**src/rtl/pulse_meter_pkg.sv**
```systemverilog
// Shared types and constants for the pulse meter: FSM state encoding and pulse counter width.
package pulse_meter_pkg;

    typedef enum logic [1:0] {
        ST_WAIT = 2'd0,
        ST_HIGH = 2'd1,
        ST_LOW  = 2'd2
    } state_t;

    localparam int PCOUNT_W = 16;

endpackage

```
**src/rtl/pulse_meter_if.sv**
```systemverilog
// Measurement bundle of the pulse meter: the pulse train in, the measurement results out.
interface pulse_meter_if #(
    parameter int WIDTH = 8
);
    import pulse_meter_pkg::*;

    logic                signal;
    logic                meas_valid;
    logic [WIDTH-1:0]    high_width;
    logic [WIDTH-1:0]    low_width;
    logic [WIDTH:0]      period;
    logic                sat;
    logic [PCOUNT_W-1:0] pulse_count;
    logic                busy;

    modport master (
        input  signal,
        output meas_valid, high_width, low_width, period, sat, pulse_count, busy
    );

    modport slave (
        output signal,
        input  meas_valid, high_width, low_width, period, sat, pulse_count, busy
    );

endinterface

```
**src/rtl/sync_edge.sv**
```systemverilog
// Multi-stage synchroniser for an asynchronous level, with registered-delay edge detection.
module sync_edge #(
    parameter int SYNC_STAGES = 2
) (
    input  logic clock,
    input  logic reset,
    input  logic async_in,
    output logic level,
    output logic rise,
    output logic fall
);
    logic [SYNC_STAGES-1:0] sync_q, sync_d;
    logic [SYNC_STAGES:0]   warm_q, warm_d;
    logic                   s_dly_q, s_dly_d;

    genvar gi;
    generate
        for (gi = 0; gi < SYNC_STAGES; gi++) begin : g_stage
            if (gi == 0) begin : g_first
                assign sync_d[gi] = async_in;
            end else begin : g_next
                assign sync_d[gi] = sync_q[gi-1];
            end
        end
    endgenerate

    always_comb begin
        s_dly_d = sync_q[SYNC_STAGES-1];
        warm_d  = {warm_q[SYNC_STAGES-1:0], 1'b1};
    end

    always_ff @(posedge clock) begin
        if (reset) begin
            sync_q  <= '0;
            s_dly_q <= 1'b0;
            warm_q  <= '0;
        end else begin
            sync_q  <= sync_d;
            s_dly_q <= s_dly_d;
            warm_q  <= warm_d;
        end
    end

    // Edges are suppressed until both level and its delayed copy hold real post-reset
    // samples, so an input already high at reset release does not read as a rise.
    assign level = sync_q[SYNC_STAGES-1];
    assign rise  = warm_q[SYNC_STAGES] & level & ~s_dly_q;
    assign fall  = warm_q[SYNC_STAGES] & ~level & s_dly_q;

endmodule

```
**src/rtl/pulse_meter.sv**
```systemverilog
// Measures high time, low time and period of a synchronised pulse train, one result per
// complete cycle, with saturating counters and a free-running pulse counter.
module pulse_meter
    import pulse_meter_pkg::*;
#(
    parameter int WIDTH       = 8,
    parameter int SYNC_STAGES = 2
) (
    input  logic          clock,
    input  logic          reset,
    pulse_meter_if.master bus
);
    localparam logic [WIDTH-1:0] CNT_MAX = '1;
    localparam logic [WIDTH-1:0] CNT_ONE = WIDTH'(1);

    logic s_level, s_rise, s_fall;

    state_t              state_q, state_d;
    logic [WIDTH-1:0]    hcnt_q, hcnt_d;
    logic [WIDTH-1:0]    lcnt_q, lcnt_d;
    logic                sat_acc_q, sat_acc_d;
    logic                meas_valid_q, meas_valid_d;
    logic [WIDTH-1:0]    high_width_q, high_width_d;
    logic [WIDTH-1:0]    low_width_q, low_width_d;
    logic [WIDTH:0]      period_q, period_d;
    logic                sat_q, sat_d;
    logic [PCOUNT_W-1:0] pulse_count_q, pulse_count_d;

    sync_edge #(.SYNC_STAGES(SYNC_STAGES)) u_sync (
        .clock    (clock),
        .reset    (reset),
        .async_in (bus.signal),
        .level    (s_level),
        .rise     (s_rise),
        .fall     (s_fall)
    );

    always_comb begin
        state_d       = state_q;
        hcnt_d        = hcnt_q;
        lcnt_d        = lcnt_q;
        sat_acc_d     = sat_acc_q;
        meas_valid_d  = 1'b0;
        high_width_d  = high_width_q;
        low_width_d   = low_width_q;
        period_d      = period_q;
        sat_d         = sat_q;
        pulse_count_d = pulse_count_q;

        case (state_q)
            ST_WAIT: begin
                if (s_rise) begin
                    state_d   = ST_HIGH;
                    hcnt_d    = CNT_ONE;
                    lcnt_d    = '0;
                    sat_acc_d = 1'b0;
                end
            end
            ST_HIGH: begin
                if (s_fall) begin
                    state_d = ST_LOW;
                    lcnt_d  = CNT_ONE;
                end else if (s_level) begin
                    // sat_acc flags a cycle that could not be counted, not merely reaching max
                    if (hcnt_q == CNT_MAX) sat_acc_d = 1'b1;
                    else                   hcnt_d    = hcnt_q + CNT_ONE;
                end
            end
            ST_LOW: begin
                if (s_rise) begin
                    meas_valid_d  = 1'b1;
                    high_width_d  = hcnt_q;
                    low_width_d   = lcnt_q;
                    period_d      = {1'b0, hcnt_q} + {1'b0, lcnt_q};
                    sat_d         = sat_acc_q;
                    pulse_count_d = pulse_count_q + PCOUNT_W'(1);
                    state_d       = ST_HIGH;
                    hcnt_d        = CNT_ONE;
                    lcnt_d        = '0;
                    sat_acc_d     = 1'b0;
                end else if (lcnt_q == CNT_MAX) begin
                    sat_acc_d = 1'b1;
                end else begin
                    lcnt_d = lcnt_q + CNT_ONE;
                end
            end
            default: state_d = ST_WAIT;
        endcase
    end

    always_ff @(posedge clock) begin
        if (reset) begin
            state_q       <= ST_WAIT;
            hcnt_q        <= '0;
            lcnt_q        <= '0;
            sat_acc_q     <= 1'b0;
            meas_valid_q  <= 1'b0;
            high_width_q  <= '0;
            low_width_q   <= '0;
            period_q      <= '0;
            sat_q         <= 1'b0;
            pulse_count_q <= '0;
        end else begin
            state_q       <= state_d;
            hcnt_q        <= hcnt_d;
            lcnt_q        <= lcnt_d;
            sat_acc_q     <= sat_acc_d;
            meas_valid_q  <= meas_valid_d;
            high_width_q  <= high_width_d;
            low_width_q   <= low_width_d;
            period_q      <= period_d;
            sat_q         <= sat_d;
            pulse_count_q <= pulse_count_d;
        end
    end

    assign bus.meas_valid  = meas_valid_q;
    assign bus.high_width  = high_width_q;
    assign bus.low_width   = low_width_q;
    assign bus.period      = period_q;
    assign bus.sat         = sat_q;
    assign bus.pulse_count = pulse_count_q;
    assign bus.busy        = (state_q != ST_WAIT);

endmodule

```
**src/flat_wrapper.sv**
```systemverilog
// flat-port wrapper written by rule: the top's interface ports become plain ports
module pulse_meter_flat import pulse_meter_pkg::*;
#(
    parameter int WIDTH       = 8,
    parameter int SYNC_STAGES = 2
)
  (clock, reset, bus_signal, bus_meas_valid, bus_high_width, bus_low_width, bus_period, bus_sat, bus_pulse_count, bus_busy);
  pulse_meter_if #(.WIDTH(WIDTH)) bus_i ();
  input  logic clock;
  input  logic reset;
  input wire logic [$bits(bus_i.signal)-1:0] bus_signal;
  output wire logic [$bits(bus_i.meas_valid)-1:0] bus_meas_valid;
  output wire logic [$bits(bus_i.high_width)-1:0] bus_high_width;
  output wire logic [$bits(bus_i.low_width)-1:0] bus_low_width;
  output wire logic [$bits(bus_i.period)-1:0] bus_period;
  output wire logic [$bits(bus_i.sat)-1:0] bus_sat;
  output wire logic [$bits(bus_i.pulse_count)-1:0] bus_pulse_count;
  output wire logic [$bits(bus_i.busy)-1:0] bus_busy;
  assign bus_i.signal = bus_signal;
  assign bus_meas_valid = bus_i.meas_valid;
  assign bus_high_width = bus_i.high_width;
  assign bus_low_width = bus_i.low_width;
  assign bus_period = bus_i.period;
  assign bus_sat = bus_i.sat;
  assign bus_pulse_count = bus_i.pulse_count;
  assign bus_busy = bus_i.busy;
  pulse_meter #(.WIDTH(WIDTH), .SYNC_STAGES(SYNC_STAGES)) u_core (.clock(clock), .reset(reset), .bus(bus_i));
endmodule
```
**config.mk**
```make
export PLATFORM = asap7
export DESIGN_NAME = pulse_meter_flat
export DESIGN_NICKNAME = d
export VERILOG_FILES = /design/src/rtl/pulse_meter_pkg.sv /design/src/rtl/pulse_meter_if.sv /design/src/rtl/sync_edge.sv /design/src/rtl/pulse_meter.sv /design/src/flat_wrapper.sv
export SDC_FILE = /design/constraint.sdc
export NUM_CORES = 1
export LEC_CHECK = 0
export ABC_AREA = 1
export BUFFER_PORTS_ARGS = -buffer_cell BUFx2_ASAP7_75t_R
export CORE_MARGIN = 1.5
export CORE_UTILIZATION = 60
export CORNER = BC
export DETAILED_ROUTE_END_ITERATION = 7
export GPL_TIMING_DRIVEN = 0
export HOLD_SLACK_MARGIN = 15.0
export PLACE_DENSITY = 0.83
export SLEW_MARGIN = 10
export SYNTH_ARGS = -nofsm -noshare
export SYNTH_HDL_FRONTEND = slang
export SYNTH_SLANG_ARGS = --single-unit
```
**constraint.sdc**
```tcl
# times in ps, capacitances in fF
create_clock -name clock -period 351 [get_ports clock]
set_input_delay 17.55 -clock clock [delete_from_list [all_inputs] [get_ports clock]]
set_output_delay 17.55 -clock clock [all_outputs]
set_load 0.5 [all_outputs]
```
==> impl_metrics.json, run 1 <==
{
  "areaGrowthSynthToFinish_pct": 13.0,
  "worstSetupStartpointType": "register",
  "ys_ff_latch": 68,
  "cts_buffers": 9,
  "die_w_um": 12.5,
  "synth_top_area_share_pct": 36.5,
  "final_common_cell": "INVx1",
  "fmax_mhz": 5030,
  "netlist.top_cell.by_area": "DFFHQNx1",
  "stdcell_count": 582,
  "die_y_um": 12.5,
  "ff_latch_area_um2": 19.8,
  "synthSimpleGateAreaFrac_pct": 26.0,
  "post_drt_via_cell_ratio": 6.24,
  "ys_top_cells_by_area": "DFFHQNx1 37%, OA21x2 8.3%, NAND2x1 7.9%",
  "diodes": 0,
  "worst-slew-pin-transition_ps": 74.7,
  "io_pins": 47,
  "synth_cells": 448,
  "fill_cells": 493,
  "final_cell_mix": "81 x INVx1, 68 x BUFx2, 68 x DFFHQNx1",
  "final_antenna_net_count": 0,
  "critPathCaptureType": "register",
  "crit_arrival_ps": 237,
  "worstPathBufferInverterCount": 1,
  "overflow": 0,
  "synth_xor_area_share_pct": 2.36,
  "grt_setup_unrepaired": "false",
  "finClkSkew_ps": 3.85,
  "dp_hpwl_um": 756,
  "io_buffers": 46,
  "coreArea_um2": 86.8,
  "peakVddDrop_mv": 2.64,
  "synth_comb_area_leader": "simple AND/OR/NAND/NOR gates",
  "multi_input_area_um2": 28.7,
  "clockBufferDepth": 2,
  "hold_class": "in -> reg",
  "finalHoldViolCount": 0,
  "max_cap_violations": 0,
  "clk_pin_slew_ps": 23,
  "regToRegSetupSlack_ps": 152,
  "dr.pass1.iters": 2,
  "status": "finished clean",
  "dieArea_um2": 156,
  "critical_path_class": "reg -> reg",
  "layout-drive-gt1-share_pct": 34.6,
  "path_cells": "INVx1 > NAND2x2 > NOR2x2 > NAND2x1 > AOI21x1 > OR2x2 > AOI21x1",
  "cp_slowest_cell": "DFFHQNx1",
  "nNetsFinal": 515,
  "setup_tns_ps": 0,
  "finalMaxSlewViolations": 0,
  "vias": 3632,
  "rows": 34,
  "postCtsSetupRepairBufs": 0,
  "h-tree-depth": 3,
  "p_total_w": 0.000483,
  "gp_congestion": 0.515,
  "relSlewSlack_pct": 76.7,
  "setup_violations": 0,
  "grt_pass1_vias": 3496,
  "drt_iter0_markers": 49,
  "drc": 0,
  "worstSkewPairLatency_ps": 46,
  "powerDensity_nw_per_um2": 7880,
  "period_needed_ps": 199,
  "synth_adder_area_share_pct": 0.376,
  "grt_pass1_wl_mm": 1.56,
  "synth_compound_area_share_pct": 24.1,
  "path_common_cell": "AOI21x1",
  "cts_tree": "done",
  "netlist_area_um2": 54.3,
  "synth_warnings": 1,
  "cp.required_ps": 389,
  "synth-seq-area-share_pct": 36.5,
  "p_leak_nw": 40.5,
  "worst-path-max-fanout": 10,
  "cts.repair.resized": 0,
  "synth_async_sr_flop_share_pct": 0,
  "grt_usage_pct": 7.81,
  "min_period_over_period_pct": 56.7,
  "synth_fp_nets": 452,
  "yosys.cell_types.count": 31,
  "syn_avg_cell_area_um2": 0.121,
  "crit_family": "simple AND/OR/NAND/NOR gates",
  "dp_cells": 562,
  "routedWlPerCell_um": 1.62,
  "grt_max_degree": 11,
  "cts-root-buf": "BUFx2",
  "synth_flop_cell": "DFFHQNx1",
  "wirelength_um": 941,
  "max_stage_delay_ps": 53,
  "cts_sinks": 68,
  "cts_hold_buf": 6,
  "start_util_pct": 62.5
}
[metrics by stage]
| stage | util (%) | hold WS, ps | cell area (um2) | setup WS, ps |
|---|---|---|---|---|
| floorplan | - | 19.7 | 54.3 | 169 |
| global placement | 68.7 | 31.4 | 59.6 | 156 |
| detailed placement | 68.7 | 31.5 | 59.6 | 153 |
| CTS | 70.7 | 16.4 | 61.3 | 155 |
| global route | 70.7 | 15.7 | 61.3 | 147 |
| finish | 70.7 | 17.8 | 61.3 | 152 |
[cell type report]
cell class / instances / area share [%]
Timing Repair Buffer: 52 / 6.18
Buffer: 16 / 2.62
Inverter: 90 / 6.76
Sequential cell: 68 / 32.4
Tap cell: 68 / 3.24
Clock buffer: 13 / 1.95
Multi-Input combinational cell: 274 / 46.8
Clock inverter: 1 / 0.119
[where the power goes]
group,internal (W),total (W),switching [W]
clock network,0.0000719,0.000170,0.0000986
registers,0.000291,0.000292,0.00000126
logic,0.00000727,0.0000201,0.0000128
[kinds of logic (layout without fill, tap and decap cells)]
kind of cell / Yosys count / after routing
AOI/OAI and AO/OA: 121 / 121
xor gates and xnor gates: 8 / 8
adders and majority gates: 1 / 1
buffers and inverters: 106 / 172
DFF: 68 / 68
and+or+nand+nor: 144 / 144
[flip-flops by register name, indices dropped and copies added, names as in the netlist, 2 cells and up]
register and count:
u_core.state_q 2, u_core.lcnt_q 8, u_core.u_sync.sync_q 2, u_core.hcnt_q 8, u_core.bus.high_width 8, u_core.bus.pulse_count 16
u_core.bus.period 9, u_core.u_sync.warm_q 3, u_core.bus.low_width 8
[per-layer routing]
layer	wire length, um	part of all wire, %	up-vias	GRT usage [%]
M3	468	50	147	16.3
M1	-	-	1509	-
M6	0	0	0	0
M2	374	40	1931	17.6
M7	0	0	-	0
M5	26	2.8	0	2.11
M4	72	7.7	45	1.74
[worst reg2reg max path, delay by kind of cell (launching register included)]
| kind | cells | stage delay [ps] |
|---|---|---|
| flops | 1 | 53 |
| simple gates | 4 | 80 |
| compound gates | 2 | 36 |
| buf+inv | 1 | 23 |
[synthesized netlist by cell type, types with 5 or more instances]
cell / instances
INVx1: 81
DFFHQNx1: 68
NAND2x1: 49
OA21x2: 44
NOR2x1: 42
AOI21x1: 35
OAI21x1: 23
AO21x1: 16
AND2x2: 14
AND3x1: 13
NOR2x2: 11
BUFx2: 6
INVx2: 5
[final timing paths]
path / endpoint / cells after the start / from
setup / recovery: u_core.lcnt_q[4] / 7 / u_core.lcnt_q[2]
hold reg to reg: u_core.u_sync.sync_q[1] / 1 / u_core.u_sync.sync_q[0]
setup reg to reg: u_core.lcnt_q[4] / 7 / u_core.lcnt_q[2]
hold / removal: u_core.u_sync.sync_q[0] / 5 / bus_signal
Note: power is estimated with default switching activity, not from simulation.
==> run 2, diff against run 1 <==
--- a/config.mk
+++ b/config.mk
@@ -8,12 +8,12 @@
 export ABC_AREA = 1
 export BUFFER_PORTS_ARGS = -buffer_cell BUFx2_ASAP7_75t_R
 export CORE_MARGIN = 1.5
-export CORE_UTILIZATION = 60
+export CORE_UTILIZATION = 59
 export CORNER = BC
 export DETAILED_ROUTE_END_ITERATION = 7
 export GPL_TIMING_DRIVEN = 0
 export HOLD_SLACK_MARGIN = 15.0
-export PLACE_DENSITY = 0.83
+export PLACE_DENSITY = 0.82
 export SLEW_MARGIN = 10
 export SYNTH_ARGS = -nofsm -noshare
 export SYNTH_HDL_FRONTEND = slang
==> constraint.sdc (replaced) <==
# times in ps, capacitances in fF
create_clock -name clock -period 195 [get_ports clock]
set_input_delay 9.75 -clock clock [delete_from_list [all_inputs] [get_ports clock]]
set_output_delay 9.75 -clock clock [all_outputs]
set_load 0.5 [all_outputs]
==> impl_metrics.json, run 2 (synthesis gave the netlist of run 1 again) <==
{
  "diodes": 0,
  "vias": 3665,
  "cts_buffers": 9,
  "fill_cells": 476,
  "hold_class": "in -> reg",
  "ff_latch_area_um2": 19.9,
  "gp_congestion": 0.515,
  "min_period_over_period_pct": 97.0,
  "cts-root-buf": "BUFx2",
  "nNetsFinal": 528,
  "multi_input_area_um2": 28.9,
  "dieArea_um2": 158,
  "powerDensity_nw_per_um2": 15300,
  "rows": 35,
  "coreArea_um2": 90.3,
  "clk_pin_slew_ps": 28,
  "relSlewSlack_pct": 79.7,
  "grt_max_degree": 14,
  "p_total_w": 0.000969,
  "drc": 0,
  "setup_tns_ps": 0,
  "grt_pass1_wl_mm": 1.55,
  "cp.required_ps": 235,
  "die_w_um": 12.6,
  "grt_pass1_vias": 3431,
  "routedWlPerCell_um": 1.58,
  "status": "finished clean",
  "p_leak_nw": 43.4,
  "worstSkewPairLatency_ps": 48,
  "finClkSkew_ps": 4.23,
  "peakVddDrop_mv": 6.19,
  "finalMaxSlewViolations": 0,
  "worstSetupStartpointType": "register",
  "worst-slew-pin-transition_ps": 64.9,
  "dr.pass1.iters": 2,
  "largest_reg_flops": 16,
  "clockBufferDepth": 2,
  "start_util_pct": 60.1,
  "wirelength_um": 949,
  "postPlaceCellArea_um2": 59.6,
  "critical_path_class": "reg -> reg",
  "final_antenna_net_count": 0,
  "areaGrowthSynthToFinish_pct": 17.1,
  "cts_tree": "done",
  "dp_hpwl_um": 728,
  "final_cell_mix": "81 x INVx1, 68 x BUFx2, 63 x DFFHQNx1",
  "overflow": 0,
  "max_cap_violations": 0,
  "stdcell_count": 599,
  "h-tree-depth": 3,
  "drt_iter0_markers": 59,
  "period_needed_ps": 189,
  "critPathCaptureType": "register",
  "fmax_mhz": 5280,
  "worst-path-max-fanout": 10,
  "crit_arrival_ps": 229,
  "die_y_um": 12.6,
  "cts_sinks": 68,
  "dp_cells": 564,
  "post-route-cell-area_um2": 63.5,
  "post_drt_via_cell_ratio": 6.12,
  "final_common_cell": "INVx1",
  "io_buffers": 46,
  "finalHoldViolCount": 0,
  "io_pins": 47,
  "layout-drive-gt1-share_pct": 37.8,
  "grt_usage_pct": 7.37,
  "setup_violations": 0
}
## run 2: area by class of cell
type	count	area share (%)
tap	70	3.21
clock inverter	5	1.06
multi-input combinational	274	45.4
inverter	90	6.52
buffer	16	2.52
timing repair buffer	65	7.83
sequential	68	31.3
clock buffer	11	2.09
## run 2: worst max-delay path, cell delays in order, from the launching register on
cell and delay, ps:
DFFHQNx2 52, INVx3 12, NOR2x2 12, INVx4 9, NOR2x2 11, BUFx6f 20
INVx3 7, BUFx6f 15, BUFx4f 19, OA21x2 18
## run 2: path summary, 6_finish.rpt
path / cells past startpoint / slack [ps] / from / endpoint
setup / recovery: 9 / 6 / u_core.state_q[0] / u_core.bus.low_width[2]
hold / removal: 6 / 17 / reset / u_core.bus.period[1]
setup reg to reg: 9 / 6 / u_core.state_q[0] / u_core.bus.low_width[2]
hold reg to reg: 1 / 31 / u_core.u_sync.warm_q[1] / u_core.u_sync.warm_q[2]
## run 2: power by group
group          switching (W)  total (W)  internal [W]
Combinational      0.0000240  0.0000386     0.0000146
Sequential        0.00000236   0.000527      0.000524
Clock               0.000219   0.000403      0.000184
Total               0.000245   0.000969      0.000724
## run 2: layer usage
metal  share of wire, %  up-vias  routed length (um)  track usage, %
M5                  2.8        0                  27            2.45
M3                   50      129                 473            15.1
M1                    -     1536                   -               -
M2                   42     1958                 394            16.3
M6                    0        0                   0               0
M4                  5.6       42                  53            1.96
M7                    0        -                   0               0
## run 2: metrics by stage
stage | utilization [%] | setup slack (ps) | hold WS, ps
detailed placement | 66.0 | -2.84 | 23.7
finish | 70.3 | 5.76 | 17.5
global placement | 66.0 | -0.344 | 23.6
CTS | 69.2 | 1.14 | 16.8
floorplan | - | 12.6 | 11.9
global route | 70.3 | -0.111 | 16.3
## run 2: what timing repair did
action,4_1_cts,5_1_grt
resized for setup,1,6
pin swaps,1,2
hold buffers,7,0
setup buffers,3,9
endpoints found under the hold margin,25,0
endpoints found under the setup margin,4,25
==> run 3, diff against run 2 <==
--- a/config.mk
+++ b/config.mk
@@ -5,15 +5,14 @@
 export SDC_FILE = /design/constraint.sdc
 export NUM_CORES = 1
 export LEC_CHECK = 0
-export ABC_AREA = 1
 export BUFFER_PORTS_ARGS = -buffer_cell BUFx2_ASAP7_75t_R
 export CORE_MARGIN = 1.5
-export CORE_UTILIZATION = 59
+export CORE_UTILIZATION = 58
 export CORNER = BC
 export DETAILED_ROUTE_END_ITERATION = 7
 export GPL_TIMING_DRIVEN = 0
 export HOLD_SLACK_MARGIN = 15.0
-export PLACE_DENSITY = 0.82
+export PLACE_DENSITY = 0.81
 export SLEW_MARGIN = 10
 export SYNTH_ARGS = -nofsm -noshare
 export SYNTH_HDL_FRONTEND = slang
==> impl_metrics.json, run 3 <==
{
  "ff_latch_area_um2": 19.9,
  "multi_input_area_um2": 25.2,
  "wirelength_um": 966,
  "diodes": 0,
  "fmax_mhz": 4260,
  "dr.pass1.iters": 3,
  "overflow": 0,
  "cts_buffers": 9,
  "synth_top_area_share_pct": 39.8,
  "hold_end": "u_core.u_sync.sync_q[0]",
  "setup_violations": 30,
  "synthSimpleGateAreaFrac_pct": 23.0,
  "final_cell_mix": "77 x BUFx2, 66 x DFFHQNx1, 56 x INVx1",
  "stdcell_count": 557,
  "netlist_area_um2": 49.9,
  "grt_pass1_vias": 3263,
  "areaGrowthSynthToFinish_pct": 23.6,
  "hold_class": "in -> reg",
  "holdWs_ps": 20.0,
  "path_cells": "OR5x1 > OR5x1 > BUFx3 > OR5x1 > OAI21x1 > AND3x2",
  "cts_tree": "done",
  "fill_cells": 378,
  "grt_usage_pct": 7.67,
  "h-tree-depth": 3,
  "cp_slowest_cell": "DFFHQNx2",
  "yosys.cell_count.top_type": "DFFHQNx1",
  "reg2regPathDepth": 6,
  "hold_start": "bus_signal",
  "p_leak_nw": 47.3,
  "synth_adder_area_share_pct": 2.25,
  "drc": 0,
  "synthTopCellsByCount": "68 x DFFHQNx1, 60 x INVx1, 40 x NAND2x1",
  "min_period_over_period_pct": 121,
  "final_common_cell": "BUFx2",
  "critPathCaptureType": "register",
  "largest_reg_flops": 16,
  "worst-slew-pin-transition_ps": 51.0,
  "worst-path-max-fanout": 7,
  "grt_setup_unrepaired": "true",
  "gp_congestion": 0.542,
  "synth_xor_area_share_pct": 6.14,
  "clockBufferDepth": 2,
  "relSlewSlack_pct": 84.1,
  "worstSkewPairLatency_ps": 47,
  "cp.required_ps": 234,
  "final_antenna_net_count": 0,
  "worstHoldPathCells": 6,
  "cts-root-buf": "BUFx2",
  "die_y_um": 12.3,
  "period_needed_ps": 235,
  "m2_length_um": 392,
  "max_stage_delay_ps": 55,
  "worstSetupStartpointType": "register",
  "finalHoldViolCount": 0,
  "peakVddDrop_mv": 7.02,
  "worstPathBufferInverterCount": 1,
  "die_w_um": 12.3,
  "netlist.top_cell.by_area": "DFFHQNx1",
  "vias": 3682,
  "m4_wirelength_um": 93,
  "ys_ff_latch": 68,
  "grt_pass1_wl_mm": 1.53,
  "io_buffers": 45,
  "dpl_worst_slack_ps": -62.2,
  "violations": "negative setup slack",
  "nNetsFinal": 490,
  "coreArea_um2": 82.3,
  "synth_warnings": 1,
  "r2r_end": "u_core.bus.pulse_count[13]",
  "synth-seq-area-share_pct": 39.8,
  "ys_top_cells_by_area": "DFFHQNx1 40%, OA211x2 8.2%, NAND2x1 7.0%",
  "critical_path_class": "reg -> reg",
  "regToRegSetupSlack_ps": -40,
  "cts_sinks": 68,
  "clk_pin_slew_ps": 28,
  "status": "finished with violations",
  "synth_comb_area_leader": "simple AND/OR/NAND/NOR gates",
  "layout-drive-gt1-share_pct": 47.9,
  "yosys.cell_types.count": 31,
  "start_util_pct": 60.6,
  "drt_iter0_markers": 102,
  "path_common_cell": "OR5x1",
  "synth_cells": 394,
  "routedWlPerCell_um": 1.73,
  "synth_compound_area_share_pct": 18.6,
  "setup_tns_ps": -607,
  "dp_cells": 505,
  "powerDensity_nw_per_um2": 16900,
  "finalMaxSlewViolations": 0,
  "postLayoutCoreUtil_pct": 74.9,
  "dieArea_um2": 151,
  "synth_fp_nets": 398,
  "worstReg2RegStart": "u_core.u_sync.sync_q[1]",
  "synth_flop_cell": "DFFHQNx1",
  "rows": 33,
  "synth_async_sr_flop_share_pct": 0,
  "crit_family": "simple AND/OR/NAND/NOR gates",
  "dp_hpwl_um": 684,
  "setup_ws_ps": -40.0,
  "syn_avg_cell_area_um2": 0.127,
  "grt_max_degree": 13,
  "max_cap_violations": 0,
  "post_drt_via_cell_ratio": 6.61,
  "finClkSkew_ps": 4.43,
  "m3_length_um": 454,
  "crit_arrival_ps": 274,
  "io_pins": 47
}
run 3: cell types whose count changed after synthesis, sizes merged, moves of 7 or more:
cell	before	now
AOI21	35	7
BUF	16	31
INV	90	61
MAJ	0	7
NAND2	53	40
NOR2	53	10
OA21	44	8
OA211	2	35
OAI21	23	9
OR2	2	13
OR3	0	14
OR4	1	8
OR5	0	8
XNOR2	4	11
run 3: how the worst max path moves through the flow:
stage / slack (ps) / end / from / cells after the start
2_1_floorplan: -48 / u_core.bus.pulse_count[13] / u_core.state_q[0] / 9
3_3_place_gp: -60 / u_core.bus.pulse_count[13] / u_core.state_q[0] / 9
3_5_place_dp: -62 / u_core.bus.pulse_count[13] / u_core.state_q[0] / 9
4_1_cts: -46 / u_core.bus.pulse_count[13] / u_core.state_q[0] / 9
5_1_grt: -42 / u_core.bus.pulse_count[13] / u_core.state_q[0] / 8
6_report: -40 / u_core.bus.pulse_count[13] / u_core.u_sync.sync_q[1] / 6
run 3: logic make-up (layout without fill, tap and decap cells):
family | count (synthesis) | after routing
DFF | 68 | 68
AOI/OAI and AO/OA | 81 | 81
xor gates and xnor gates | 19 | 19
adders and majority gates | 8 | 8
and+or+nand+nor | 126 | 126
buffers and inverters | 92 | 189
run 3: metrics by stage:
stage / area [um2] / total power [W]
finish: 61.7 / 0.00104
global placement: 55.4 / 0.000571
floorplan: 50.2 / 0.000567
global route: 61.7 / 0.00106
detailed placement: 55.4 / 0.000571
CTS: 60.7 / 0.00104
run 3: power breakdown:
group | total [W] | internal [W] | switching [W]
logic | 0.0000303 | 0.0000130 | 0.0000173
clock network | 0.000484 | 0.000281 | 0.000203
registers | 0.000526 | 0.000524 | 0.00000226
run 3: final cells by class:
type | count | share of cell area (%)
multi-input cells | 234 | 40.8
flip-flops and latches | 68 | 32.2
repair buffers | 83 | 11.2
inverters | 61 | 4.49
plain buffers | 29 | 4.47
clock buffers | 14 | 3.36
well taps | 66 | 3.12
clock inverters | 2 | 0.307
run 3: per-layer routing:
| metal | part of all wire (%) | up-vias | track usage, % |
|---|---|---|---|
| M2 | 41 | 1955 | 18.9 |
| M6 | 0 | 0 | 0 |
| M3 | 47 | 204 | 14.6 |
| M1 | - | 1489 | - |
| M5 | 2.5 | 0 | 2.02 |
| M4 | 9.6 | 34 | 1.83 |
| M7 | 0 | - | 0 |
run 3: worst register-to-register path, delay by kind of cell, from the launching register on:
| family | cells | stage delay, ps |
|---|---|---|
| simple gates | 4 | 144 |
| buf+inv | 1 | 17 |
| flops | 1 | 55 |
| compound gates | 1 | 12 |
run 3: repair_timing:
action                     4_1_cts  5_1_grt
hold buffers                     7        0
gates resized for setup         19        5
pin swaps                       20       16
hold endpoints to repair        21        0
setup buffers                   20       12
setup endpoints to repair       49       46
